File: src/rtl/spi_master_ncs.sv
// SPI master: NUM_CS active-low selects, all CPOL/CPHA modes, SCLK half-period of clk_div+1 clocks; done pulses (2*DATA_W+2)*(clk_div+1) cycles after start.
// start is ignored while busy. Defining SPI_KEEP_CS_EN adds a keep_cs input that holds the chosen select low across transfers.
module spi_master_ncs #(
   parameter int NUM_CS   = 2,
   parameter int DATA_W   = 8,
   parameter int DIV_W    = 8,
   parameter int CS_SEL_W = (NUM_CS > 1) ? $clog2(NUM_CS) : 1
) (
   input  logic                clk,
   input  logic                rst_n,
   input  logic                start,
   input  logic [CS_SEL_W-1:0] cs_sel,
   input  logic                cpol,
   input  logic                cpha,
   input  logic [DIV_W-1:0]    clk_div,
   input  logic [DATA_W-1:0]   tx_data,
`ifdef SPI_KEEP_CS_EN
   input  logic                keep_cs,
`endif
   output logic [DATA_W-1:0]   rx_data,
   output logic                busy,
   output logic                done,
   output logic                sclk,
   output logic                mosi,
   input  logic                miso,
   output logic [NUM_CS-1:0]   cs_n
);
   localparam int EDGES = 2 * DATA_W;
   localparam int EC_W  = $clog2(EDGES + 1);

   typedef enum logic [1:0] {IDLE, SETUP, XFER, HOLD} state_t;

   state_t              r_state, w_state_nxt;
   logic [DIV_W-1:0]    r_div, r_div_cnt;
   logic [EC_W-1:0]     r_edge_cnt;
   logic [DATA_W-1:0]   r_tx, r_rx, r_rx_data;
   logic [NUM_CS-1:0]   r_cs_n, w_cs_dec;
   logic                r_cpha, r_keep, r_sclk, r_mosi, r_busy, r_done;
   logic                w_tick, w_accept, w_edge, w_lead, w_last_edge;
   logic                w_xfer_end, w_hold_end, w_keep_in;

`ifdef SPI_KEEP_CS_EN
   assign w_keep_in = keep_cs;
`else
   assign w_keep_in = 1'b0;
`endif

   assign w_tick      = (r_div_cnt == r_div);
   assign w_accept    = (r_state == IDLE) && start;
   assign w_xfer_end  = (r_state == XFER) && (r_edge_cnt == EC_W'(EDGES));
   assign w_edge      = w_tick && ((r_state == SETUP) || ((r_state == XFER) && !w_xfer_end));
   assign w_hold_end  = w_tick && (r_state == HOLD);
   assign w_lead      = ~r_edge_cnt[0];
   assign w_last_edge = (r_edge_cnt == EC_W'(EDGES - 1));

   // Out-of-range selects decode to no asserted chip select.
   always_comb begin
      w_cs_dec = '1;
      for (int i = 0; i < NUM_CS; i++) begin
         if (cs_sel == CS_SEL_W'(i)) w_cs_dec[i] = 1'b0;
      end
   end

   always_ff @(posedge clk or negedge rst_n) begin
      if (!rst_n) r_state <= IDLE;
      else        r_state <= w_state_nxt;
   end

   always_comb begin
      w_state_nxt = r_state;
      case (r_state)
         IDLE:    if (start)      w_state_nxt = SETUP;
         SETUP:   if (w_tick)     w_state_nxt = XFER;
         XFER:    if (w_tick && w_xfer_end) w_state_nxt = HOLD;
         HOLD:    if (w_tick)     w_state_nxt = IDLE;
         default:                 w_state_nxt = IDLE;
      endcase
   end

   always_ff @(posedge clk or negedge rst_n) begin
      if (!rst_n) begin
         r_div      <= '0;
         r_div_cnt  <= '0;
         r_edge_cnt <= '0;
         r_tx       <= '0;
         r_rx       <= '0;
         r_rx_data  <= '0;
         r_cs_n     <= '1;
         r_cpha     <= 1'b0;
         r_keep     <= 1'b0;
         r_sclk     <= 1'b0;
         r_mosi     <= 1'b0;
         r_busy     <= 1'b0;
         r_done     <= 1'b0;
      end else begin
         r_done <= 1'b0;
         if (r_state != IDLE) r_div_cnt <= w_tick ? '0 : r_div_cnt + 1'b1;

         // Latching a new select also drops any select held from a keep_cs transfer.
         if (w_accept) begin
            r_div      <= clk_div;
            r_cpha     <= cpha;
            r_tx       <= tx_data;
            r_keep     <= w_keep_in;
            r_div_cnt  <= '0;
            r_edge_cnt <= '0;
            r_busy     <= 1'b1;
            r_sclk     <= cpol;
            r_cs_n     <= w_cs_dec;
            if (!cpha) r_mosi <= tx_data[DATA_W-1];
         end

         // Even edge counts are leading edges; the sampling edge is the one matching cpha.
         if (w_edge) begin
            r_sclk     <= ~r_sclk;
            r_edge_cnt <= r_edge_cnt + 1'b1;
            if (w_lead != r_cpha) begin
               r_rx <= {r_rx[DATA_W-2:0], miso};
            end else if (r_cpha) begin
               r_mosi <= r_tx[DATA_W-1];
               r_tx   <= r_tx << 1;
            end else if (!w_last_edge) begin
               r_mosi <= r_tx[DATA_W-2];
               r_tx   <= r_tx << 1;
            end
         end

         if (w_hold_end) begin
            r_rx_data <= r_rx;
            r_done    <= 1'b1;
            r_busy    <= 1'b0;
            if (!r_keep) r_cs_n <= '1;
         end
      end
   end

   assign rx_data = r_rx_data;
   assign busy    = r_busy;
   assign done    = r_done;
   assign sclk    = r_sclk;
   assign mosi    = r_mosi;
   assign cs_n    = r_cs_n;
endmodule

File: config.mk
export PLATFORM = ihp-sg13g2
export DESIGN_NAME = spi_master_ncs
export DESIGN_NICKNAME = d
export VERILOG_FILES = /design/src/rtl/spi_master_ncs.sv
export SDC_FILE = /design/constraint.sdc
export NUM_CORES = 1
export LEC_CHECK = 0
export ABC_AREA = 1
export BUFFER_PORTS_ARGS = -buffer_cell sg13g2_buf_2
export CAP_MARGIN = 40
export CORE_ASPECT_RATIO = 0.9
export CORE_UTILIZATION = 55
export CTS_CLUSTER_DIAMETER = 200
export DETAILED_ROUTE_END_ITERATION = 10
export HOLD_SLACK_MARGIN = 0.15
export PLACE_DENSITY = 0.77
export SETUP_SLACK_MARGIN = 0.05
export SYNTH_ARGS = -nofsm -noshare
export SYNTH_HDL_FRONTEND = slang
export SYNTH_SLANG_ARGS = --single-unit
File: constraint.sdc
create_clock -name clk -period 1.54 [get_ports clk]
set_input_delay 0.462 -clock clk [delete_from_list [all_inputs] [get_ports clk]]
set_output_delay 0.462 -clock clk [all_outputs]
set_load 0.01 [all_outputs]
==> qor.txt, run 1 <==
Area grow syn2layout -> 12.5%
Total congestion overflow -> 0
Top Family by Delay on Critical Path -> simple AND/OR/NAND/NOR gates
Initial antenna violation count -> 0
Critical path launch point type -> flop
CTS tree -> done
CP Cell Sequence -> xnor2_1 > nand2_1 > nor2_1 > nand2_2 > nor2_2 > buf_2 > buf_1 > nand3_1 > nand2_1 > nand2_1
Distinct cells, synth -> 22
Least-Margin Pin Slew -> 0.272 ns
# fillers -> 407
N_diodes -> 0
Die Span X -> 133 um
First-pass GRT wire length -> 12400 um
Syn Nets -> 319
Post-cts sizing count -> 0
Critical path's most frequent cell -> nand2_1
H-tree depth -> 3
Most common cell after layout, fill and taps aside -> nand2_1
Post-synthesis register bit count -> 54
Fin Hold WS -> 0.289 ns
Fmax -> 726 MHz
IO Pins -> 37
Slew HR -> 0.892
Share of cells above drive strength 1 -> 0.167
Max-cap violations -> 0
Min Tclk post-route -> 1.38 ns
TritonCTS Buffers -> 9
Post-synthesis cell area -> 4740 um^2
Tap cells -> 0
DP Wirelength -> 5870 um
Design area -> 5340 um^2
RSZ-0062 raised after global routing -> no
Commonest cells after routing, fill and taps aside -> nand2_1 (72), dfrbpq_1 (54), buf_2 (41)
CORE AREA -> 8100 um^2
Largest net degree at the start of global routing -> 9
Buf+Inv Stages, Crit Path -> 2
Final nets -> 382
Starting density of the core -> 0.585
Syn Area/Cell -> 16.0 um^2
Max FO, Critical Path -> 7
Kind of critical path -> reg -> reg
Clk root buf -> buf_4
RePlAce Congestion -> 0.485
Final Skew -> 0.00129 ns
Crit. End Element -> flop
Vias in the first global route -> 2123
Metal3 routed WL -> 3200 um
DRC -> 0
Clock tree buffer depth -> 2
Setup TNS -> 0 ns
Wire length on Metal2 -> 4160 um
Leakage Power -> 0.199 uW
Routed WL per cell -> 20.9 um
Fin crit share -> 0.895
Total number of vias -> 2040
Status -> completed
Initial DRC Count -> 114
CP peak stage delay -> 0.25 ns
Slowest CP cell -> dfrbpq_1
Crit path DAT -> 1.50 ns
Overall routed net length -> 7490 um
Syn. warnings -> 1
Metal4 wire length -> 131 um
Pwr dens -> 448 nW/um^2
Die area -> 16400 um^2
Worst-path clk slew -> 0.05 ns
Setup violators final -> 0
Antenna viol nets, final -> 0
Hold Crit Class -> reg -> reg
Pre-Repair DR Iteration Count -> 4
Required time of the critical path -> 1.66 ns
# rows -> 22
Post-Syn Instances -> 296
Vias per inst -> 5.68
Max-fanout violation count -> 0
Die Y -> 123 um
DP Area -> 5200 um^2
Overall routing resource usage -> 0.0672
Sequential element share of the synthesized area -> 0.558
Hold_buf cts -> 0
Final Hold Viols -> 0
Clock Latency Late Sink -> 0.23 ns
Fin. max-slew vios -> 0
TritonCTS Sinks -> 54
Port Buffer Count -> 36
Maximum VDD drop -> 0.00376 V
Post-CTS Setup Bufs -> 0
Util after Layout -> 0.659
==> cell usage after synthesis <==
master	n	share of area
mux2_1	9	0.034
nor2_1	22	0.034
xor2_1	5	0.015
inv_1	36	0.041
and3_1	1	0.0027
nand4_1	2	0.0046
nor2_2	2	0.0046
o21ai_1	29	0.055
buf_2	4	0.0077
nand2_1	72	0.11
nand3_1	18	0.034
a21oi_2	1	0.0031
nand2_2	4	0.0092
inv_2	1	0.0015
nand2b_1	5	0.0096
a21oi_1	9	0.017
nor3_1	4	0.0077
buf_1	3	0.0046
dfrbpq_1	54	0.56
xnor2_1	12	0.037
buf_4	2	0.0061
a22oi_1	1	0.0023
==> power by group <==
part | switching, uW | total [uW] | internal [uW]
registers | 0.146 | 1840 | 1840
clock network | 286 | 506 | 219
logic | 24.8 | 45.2 | 20.4
total | 311 | 2390 | 2080
==> worst paths after layout <==
kind / startpoint / end / slack, ns / cells after the start
min reg2reg: rx_data[7] / rx_data[7] / 0.29 / 2
max: r_div_cnt[6] / r_tx[4] / 0.16 / 10
min in group asynchronous: rst_n / r_tx[2] / 0.48 / 1
max in group asynchronous: rst_n / r_div_cnt[4] / 0.68 / 3
min: rx_data[7] / rx_data[7] / 0.29 / 2
max reg2reg: r_div_cnt[6] / r_tx[4] / 0.16 / 10
==> per-layer routing <==
metal,up-vias,track usage,part of all wire
Metal1,1108,-,-
Metal2,905,0.170,0.56
Metal4,0,0.00169,0.017
Metal3,27,0.105,0.43
Metal5,-,0,0
==> layout make-up <==
| class | instances | area [um^2] | share of cell area |
|---|---|---|---|
| sequential | 54 | 2650 | 0.496 |
| multi-input combinational | 196 | 1810 | 0.339 |
| timing repair buffer | 61 | 541 | 0.101 |
| inverter | 37 | 203 | 0.0381 |
| clock buffer | 9 | 131 | 0.0245 |
| clock inverter | 2 | 10.9 | 0.00204 |
==> cell families (layout without fill, tap and decap cells) <==
| kind of cell | after synthesis | in the layout | share of synthesized area |
|---|---|---|---|
| simple gates | 130 | 130 | 0.217 |
| flops | 54 | 54 | 0.558 |
| mux | 9 | 9 | 0.0344 |
| xor+xnor | 17 | 17 | 0.0520 |
| compound gates | 40 | 40 | 0.0780 |
| buf+inv | 46 | 109 | 0.0612 |
==> worst register-to-register path, stage by stage, from the launching register on <==
cell	delay (ns)
dfrbpq_1	0.25
xnor2_1	0.12
nand2_1	0.06
nor2_1	0.09
nand2_2	0.12
nor2_2	0.18
buf_2	0.15
buf_1	0.10
nand3_1	0.09
nand2_1	0.07
nand2_1	0.05
==> state kept, by name (all words and copies together) (netlist names) <==
register and cells:
cs_n 2, r_cpha 1, r_div_cnt 8, r_div 8
r_state 2, rx_data 8, done 1, sclk 1
mosi 1, busy 1, r_tx 8, r_rx 8
r_edge_cnt 5
==> through the flow <==
step / total power [uW] / setup WS, ns / instances
floorplan: 1870 / 0.424 / 296
global placement: 1910 / 0.248 / 348
detailed placement: 1910 / 0.196 / 348
CTS: 2400 / 0.181 / 359
global route: 2460 / 0.0607 / 359
finish: 2390 / 0.162 / 359
(Power assumes the default switching activity.)
==> run 2, diff against run 1 <==
REMOVE_ABC_BUFFERS = 1   (was not set)
==> qor.txt, run 2 (synthesis results as in run 1) <==
Pwr Total -> 2390 uW (-0.13%)
Port Buffer Count -> 36 (unchanged)
Tap cells -> 0 (unchanged)
IO Pins -> 37 (unchanged)
Overall routing resource usage -> 0.0666 (-0.000554)
Die Y -> 123 um (unchanged)
Fmax -> 749 MHz (+3.2%)
Initial DRC Count -> 136 (+19%)
Most common cell after layout, fill and taps aside -> nand2_1
Pwr dens -> 445 nW/um^2 (-0.70%)
TritonCTS Buffers -> 9 (unchanged)
Top Metal Used -> Metal4
Pre-Repair DR Iteration Count -> 4 (unchanged)
Max FO, Critical Path -> 8 (+1)
Metal3 routed WL -> 3510 um (+9.7%)
Routed WL per cell -> 21.0 um (+0.77%)
Initial antenna violation count -> 0 (unchanged)
Max-fanout violation count -> 0 (unchanged)
Final nets -> 386 (+1.0%)
Seq. cell area -> 2650 um^2 (unchanged)
CTS tree -> done
Final Hold Viols -> 0 (unchanged)
Worst setup startpoint -> r_div_cnt[1]
Clk root buf -> buf_4
Total congestion overflow -> 0 (unchanged)
Required time of the critical path -> 1.64 ns (-0.02 ns)
Die Span X -> 133 um (unchanged)
Commonest cells after routing, fill and taps aside -> nand2_1 (72), dfrbpq_1 (54), buf_2 (43)
Hold_buf cts -> 0 (unchanged)
Min Tclk post-route -> 1.33 ns (-0.0427 ns)
First-pass GRT wire length -> 12300 um (-1.0%)
Hold Crit Class -> reg -> reg
Vias in the first global route -> 2082 (-1.9%)
Metal4 wire length -> 75 um (-43%)
Kind of critical path -> reg -> reg
Placed cells -> 349 (+0.29%)
Antenna viol nets, final -> 0 (unchanged)
N_diodes -> 0 (unchanged)
Maximum VDD drop -> 0.00529 V (+41%)
Area grow syn2layout -> 13.2%
Clock Latency Late Sink -> 0.23 ns (about the same)
CORE AREA -> 8100 um^2 (unchanged)
Fin crit share -> 0.867 (-0.0277)
DP Wirelength -> 5920 um (+0.81%)
Util after Layout -> 0.663 (+0.00381)
Critical path launch point type -> flop
RR Startpoint -> r_div_cnt[1]
Overall routed net length -> 7630 um (+1.9%)
Fin cells -> 363 (+1.1%)
HP Start -> rx_data[1]
Leakage Power -> 0.200 uW (+0.58%)
Wire length on Metal2 -> 4050 um (-2.6%)
Crit path DAT -> 1.43 ns (-0.07 ns)
Area occupied by multi-input gates -> 1810 um^2 (unchanged)
DRC -> 0 (unchanged)
Share of cells above drive strength 1 -> 0.174 (+0.00642)
# fillers -> 398 (-2.2%)
H-tree depth -> 3 (unchanged)
Crit. End Element -> flop
TritonCTS Sinks -> 54 (unchanged)
Worst-path clk slew -> 0.05 ns (about the same)
Setup TNS -> 0 ns (unchanged)
RSZ-0062 raised after global routing -> no
RePlAce Congestion -> 0.486 (+0.25%)
# rows -> 22 (unchanged)
Die area -> 16400 um^2 (unchanged)
Max-cap violations -> 0 (unchanged)
Final Skew -> 0.00370 ns (+0.00241 ns)
Slew HR -> 0.890 (-0.00201)
Clock tree buffer depth -> 2 (unchanged)
Setup violators final -> 0 (unchanged)
Vias per inst -> 5.59 (-1.6%)
Least-Margin Pin Slew -> 0.277 ns (+0.00505 ns)
Status -> completed
Total number of vias -> 2030 (-0.49%)
Fin. max-slew vios -> 0 (unchanged)
Largest net degree at the start of global routing -> 9 (unchanged)
Starting density of the core -> 0.585 (unchanged)
[run 2: stage by stage]
stage	area (um^2)	hold WS [ns]	worst slack, ns
finish	5370	0.295	0.205
global route	5370	0.308	0.0676
CTS	5340	0.296	0.153
detailed placement	5200	0.281	0.175
global placement	5200	0.277	0.203
floorplan	4660	0.268	-0.0827
[run 2: routing by layer]
metal   GRT usage  vias to the layer above
Metal5          0                        -
Metal2      0.167                      906
Metal1          -                     1108
Metal4          0                        0
Metal3      0.106                       16
[run 2: worst paths after layout]
kind                              end  slack, ns  cells after the start
max in group asynchronous  rx_data[4]       0.70                      3
min in group asynchronous     r_tx[1]       0.46                      1
max reg2reg                   r_rx[2]       0.21                      8
max                           r_rx[2]       0.21                      8
min reg2reg                rx_data[1]       0.29                      2
min                        rx_data[1]       0.29                      2
[run 2: layout make-up]
type / count / share of cell area
timing repair buffer: 65 / 0.106
sequential: 54 / 0.493
clock buffer: 9 / 0.0243
clock inverter: 2 / 0.00203
multi-input combinational: 196 / 0.337
inverter: 37 / 0.0379
[run 2: timing repair]
action                     4_1_cts  5_1_grt
gates resized for setup          0        1
setup buffers                    0        3
setup endpoints to repair        0        5
[run 2: critical path: stages (launching register included)]
cell and delay (ns):
dfrbpq_1 0.26, xnor2_1 0.12, nand2_1 0.06, nor2_1 0.09, nand2_2 0.11, nor2_2 0.15, nand2_2 0.12, buf_1 0.16
o21ai_1 0.12
[run 2: report_power, final]
part / switching, uW / total, uW / internal [uW]
Combinational: 25.9 / 46.2 / 20.2
Sequential: 0.146 / 1840 / 1840
Clock: 282 / 502 / 219
Total: 308 / 2390 / 2080
==> run 3, diff against run 2 <==
clock period = 1.6 ns   (was 1.54 ns; I/O delays follow)
==> qor.txt, run 3 (synthesis results as in run 1) <==
Total number of vias -> 2055 (+1.2%)
CP Cell Sequence -> xnor2_1 > inv_1 > nor2_1 > nand2_1 > nor2_1 > nand3_1 > buf_4 > nand2_1 > nand2_1 > nand2_1
Fin Hold WS -> 0.291 ns (-0.00316 ns)
DRC -> 0 (unchanged)
Max FO, Critical Path -> 8 (unchanged)
Final Skew -> 0.00544 ns (+0.00174 ns)
Wire length on Metal2 -> 3760 um (-7.1%)
Starting density of the core -> 0.585 (unchanged)
# fillers -> 409 (+2.8%)
Most common cell after layout, fill and taps aside -> nand2_1
Die area -> 16400 um^2 (unchanged)
Buf+Inv Stages, Crit Path -> 2 (+1)
Seq. cell area -> 2650 um^2 (unchanged)
Least-Margin Pin Slew -> 0.294 ns (+0.0170 ns)
Final Hold Viols -> 0 (unchanged)
Clk root buf -> buf_4
Top Family by Delay on Critical Path -> simple AND/OR/NAND/NOR gates
Setup TNS -> 0 ns (unchanged)
Min Tclk post-route -> 1.36 ns (+0.0219 ns)
Overall routing resource usage -> 0.0645 (-0.00215)
Placed cells -> 348 (-0.29%)
Pre-Repair DR Iteration Count -> 4 (unchanged)
Commonest cells after routing, fill and taps aside -> nand2_1 (72), dfrbpq_1 (54), buf_2 (39)
Hold_buf cts -> 0 (unchanged)
FF-to-FF setup slack -> 0.24 ns (+0.04 ns)
Die Y -> 123 um (unchanged)
Port Buffer Count -> 36 (unchanged)
Final worst slack -> 0.243 ns (+0.0381 ns)
Kind of critical path -> reg -> reg
Pre-CTS worst setup slack -> 0.164 ns (-0.0111 ns)
Status -> completed
Leakage Power -> 0.200 uW (+0.20%)
Area grow syn2layout -> 12.6%
Max-fanout violation count -> 0 (unchanged)
Initial DRC Count -> 125 (-8.1%)
Fin cells -> 362 (-0.28%)
Worst r2r path cells -> 10 (+2)
Metal4 wire length -> 128 um (+71%)
H-tree depth -> 3 (unchanged)
Final nets -> 385 (-0.26%)
N_diodes -> 0 (unchanged)
First-pass GRT wire length -> 12100 um (-1.8%)
Clock tree buffer depth -> 2 (unchanged)
Critical path launch point type -> flop
Post-cts sizing count -> 0 (unchanged)
Fin. max-slew vios -> 0 (unchanged)
Pwr dens -> 430 nW/um^2 (-3.2%)
TritonCTS Buffers -> 9 (unchanged)
Slowest CP cell -> nand3_1
Initial antenna violation count -> 0 (unchanged)
Required time of the critical path -> 1.72 ns (+0.08 ns)
CP peak stage delay -> 0.29 ns (+0.03 ns)
Fmax -> 737 MHz (-1.6%)
Overall routed net length -> 7420 um (-2.8%)
Total congestion overflow -> 0 (unchanged)
RePlAce Congestion -> 0.476 (-2.2%)
Top Metal Used -> Metal4
# rows -> 22 (unchanged)
Die Span X -> 133 um (unchanged)
Share of cells above drive strength 1 -> 0.157 (-0.0161)
Metal3 routed WL -> 3530 um (+0.68%)
Clock Latency Late Sink -> 0.23 ns (about the same)
Vias in the first global route -> 2095 (+0.62%)
Routed WL per cell -> 20.5 um (-2.5%)
Fin crit share -> 0.848 (-0.0188)
Min-Delay Path Depth -> 2 (unchanged)
Area occupied by multi-input gates -> 1810 um^2 (unchanged)
CTS tree -> done
Worst-path clk slew -> 0.05 ns (about the same)
Maximum VDD drop -> 0.00836 V (+58%)
Setup violators final -> 0 (unchanged)
Slew HR -> 0.883 (-0.00676)
IO Pins -> 37 (unchanged)
Hold Crit Class -> reg -> reg
Largest net degree at the start of global routing -> 9 (unchanged)
CORE AREA -> 8100 um^2 (unchanged)
Levels on crit path -> 10 (+2)
Crit path DAT -> 1.47 ns (+0.04 ns)
Antenna viol nets, final -> 0 (unchanged)
Vias per inst -> 5.68 (+1.5%)
Crit. End Element -> flop
Critical path's most frequent cell -> nand2_1
Tap cells -> 0 (unchanged)
DP Wirelength -> 5800 um (-2.0%)
RSZ-0062 raised after global routing -> no
Max-cap violations -> 0 (unchanged)
TritonCTS Sinks -> 54 (unchanged)
Pwr Total -> 2300 uW (-3.7%)
[run 3: per-layer routing]
layer   up-vias  GRT usage
Metal5        -          0
Metal4        0    0.00112
Metal3       27      0.109
Metal2      915      0.152
Metal1     1113          -
[run 3: report_power, final]
group / internal (uW) / switching, uW / total, uW
logic: 18.7 / 24.1 / 42.8
clock network: 211 / 274 / 486
registers: 1770 / 0.150 / 1770
total: 2000 / 299 / 2300
[run 3: metrics by stage]
| step | area, um^2 | utilization |
|---|---|---|
| floorplan | 4660 | - |
| global placement | 5180 | 0.639 |
| detailed placement | 5180 | 0.639 |
| CTS | 5320 | 0.656 |
| global route | 5340 | 0.659 |
| finish | 5340 | 0.659 |
[run 3: repair_timing]
item / 4_1_cts / 5_1_grt
setup buffers: 0 / 3
endpoints found under the setup margin: 0 / 11
hold endpoints to repair: 0 / 0
[run 3: cell type report]
type | instances | area share
Sequential cell | 54 | 0.495
Multi-Input combinational cell | 196 | 0.338
Timing Repair Buffer | 64 | 0.102
Inverter | 37 | 0.0381
Clock buffer | 9 | 0.0245
Clock inverter | 2 | 0.00204
[run 3: worst paths after layout]
kind                                   start    endpoint
worst min-delay path              rx_data[5]  rx_data[5]
worst min register to register    rx_data[5]  rx_data[5]
max in group asynchronous              rst_n    r_div[6]
min in group asynchronous              rst_n     r_tx[3]
worst max-delay path            r_div_cnt[2]     r_tx[1]
worst max register to register  r_div_cnt[2]     r_tx[1]
[run 3: worst register-to-register path, delay by kind of cell, from the launching register on]
family / cells / stage delay, ns
DFF: 1 / 0.22
xor gates and xnor gates: 1 / 0.12
and+or+nand+nor: 7 / 0.68
buffers and inverters: 2 / 0.23
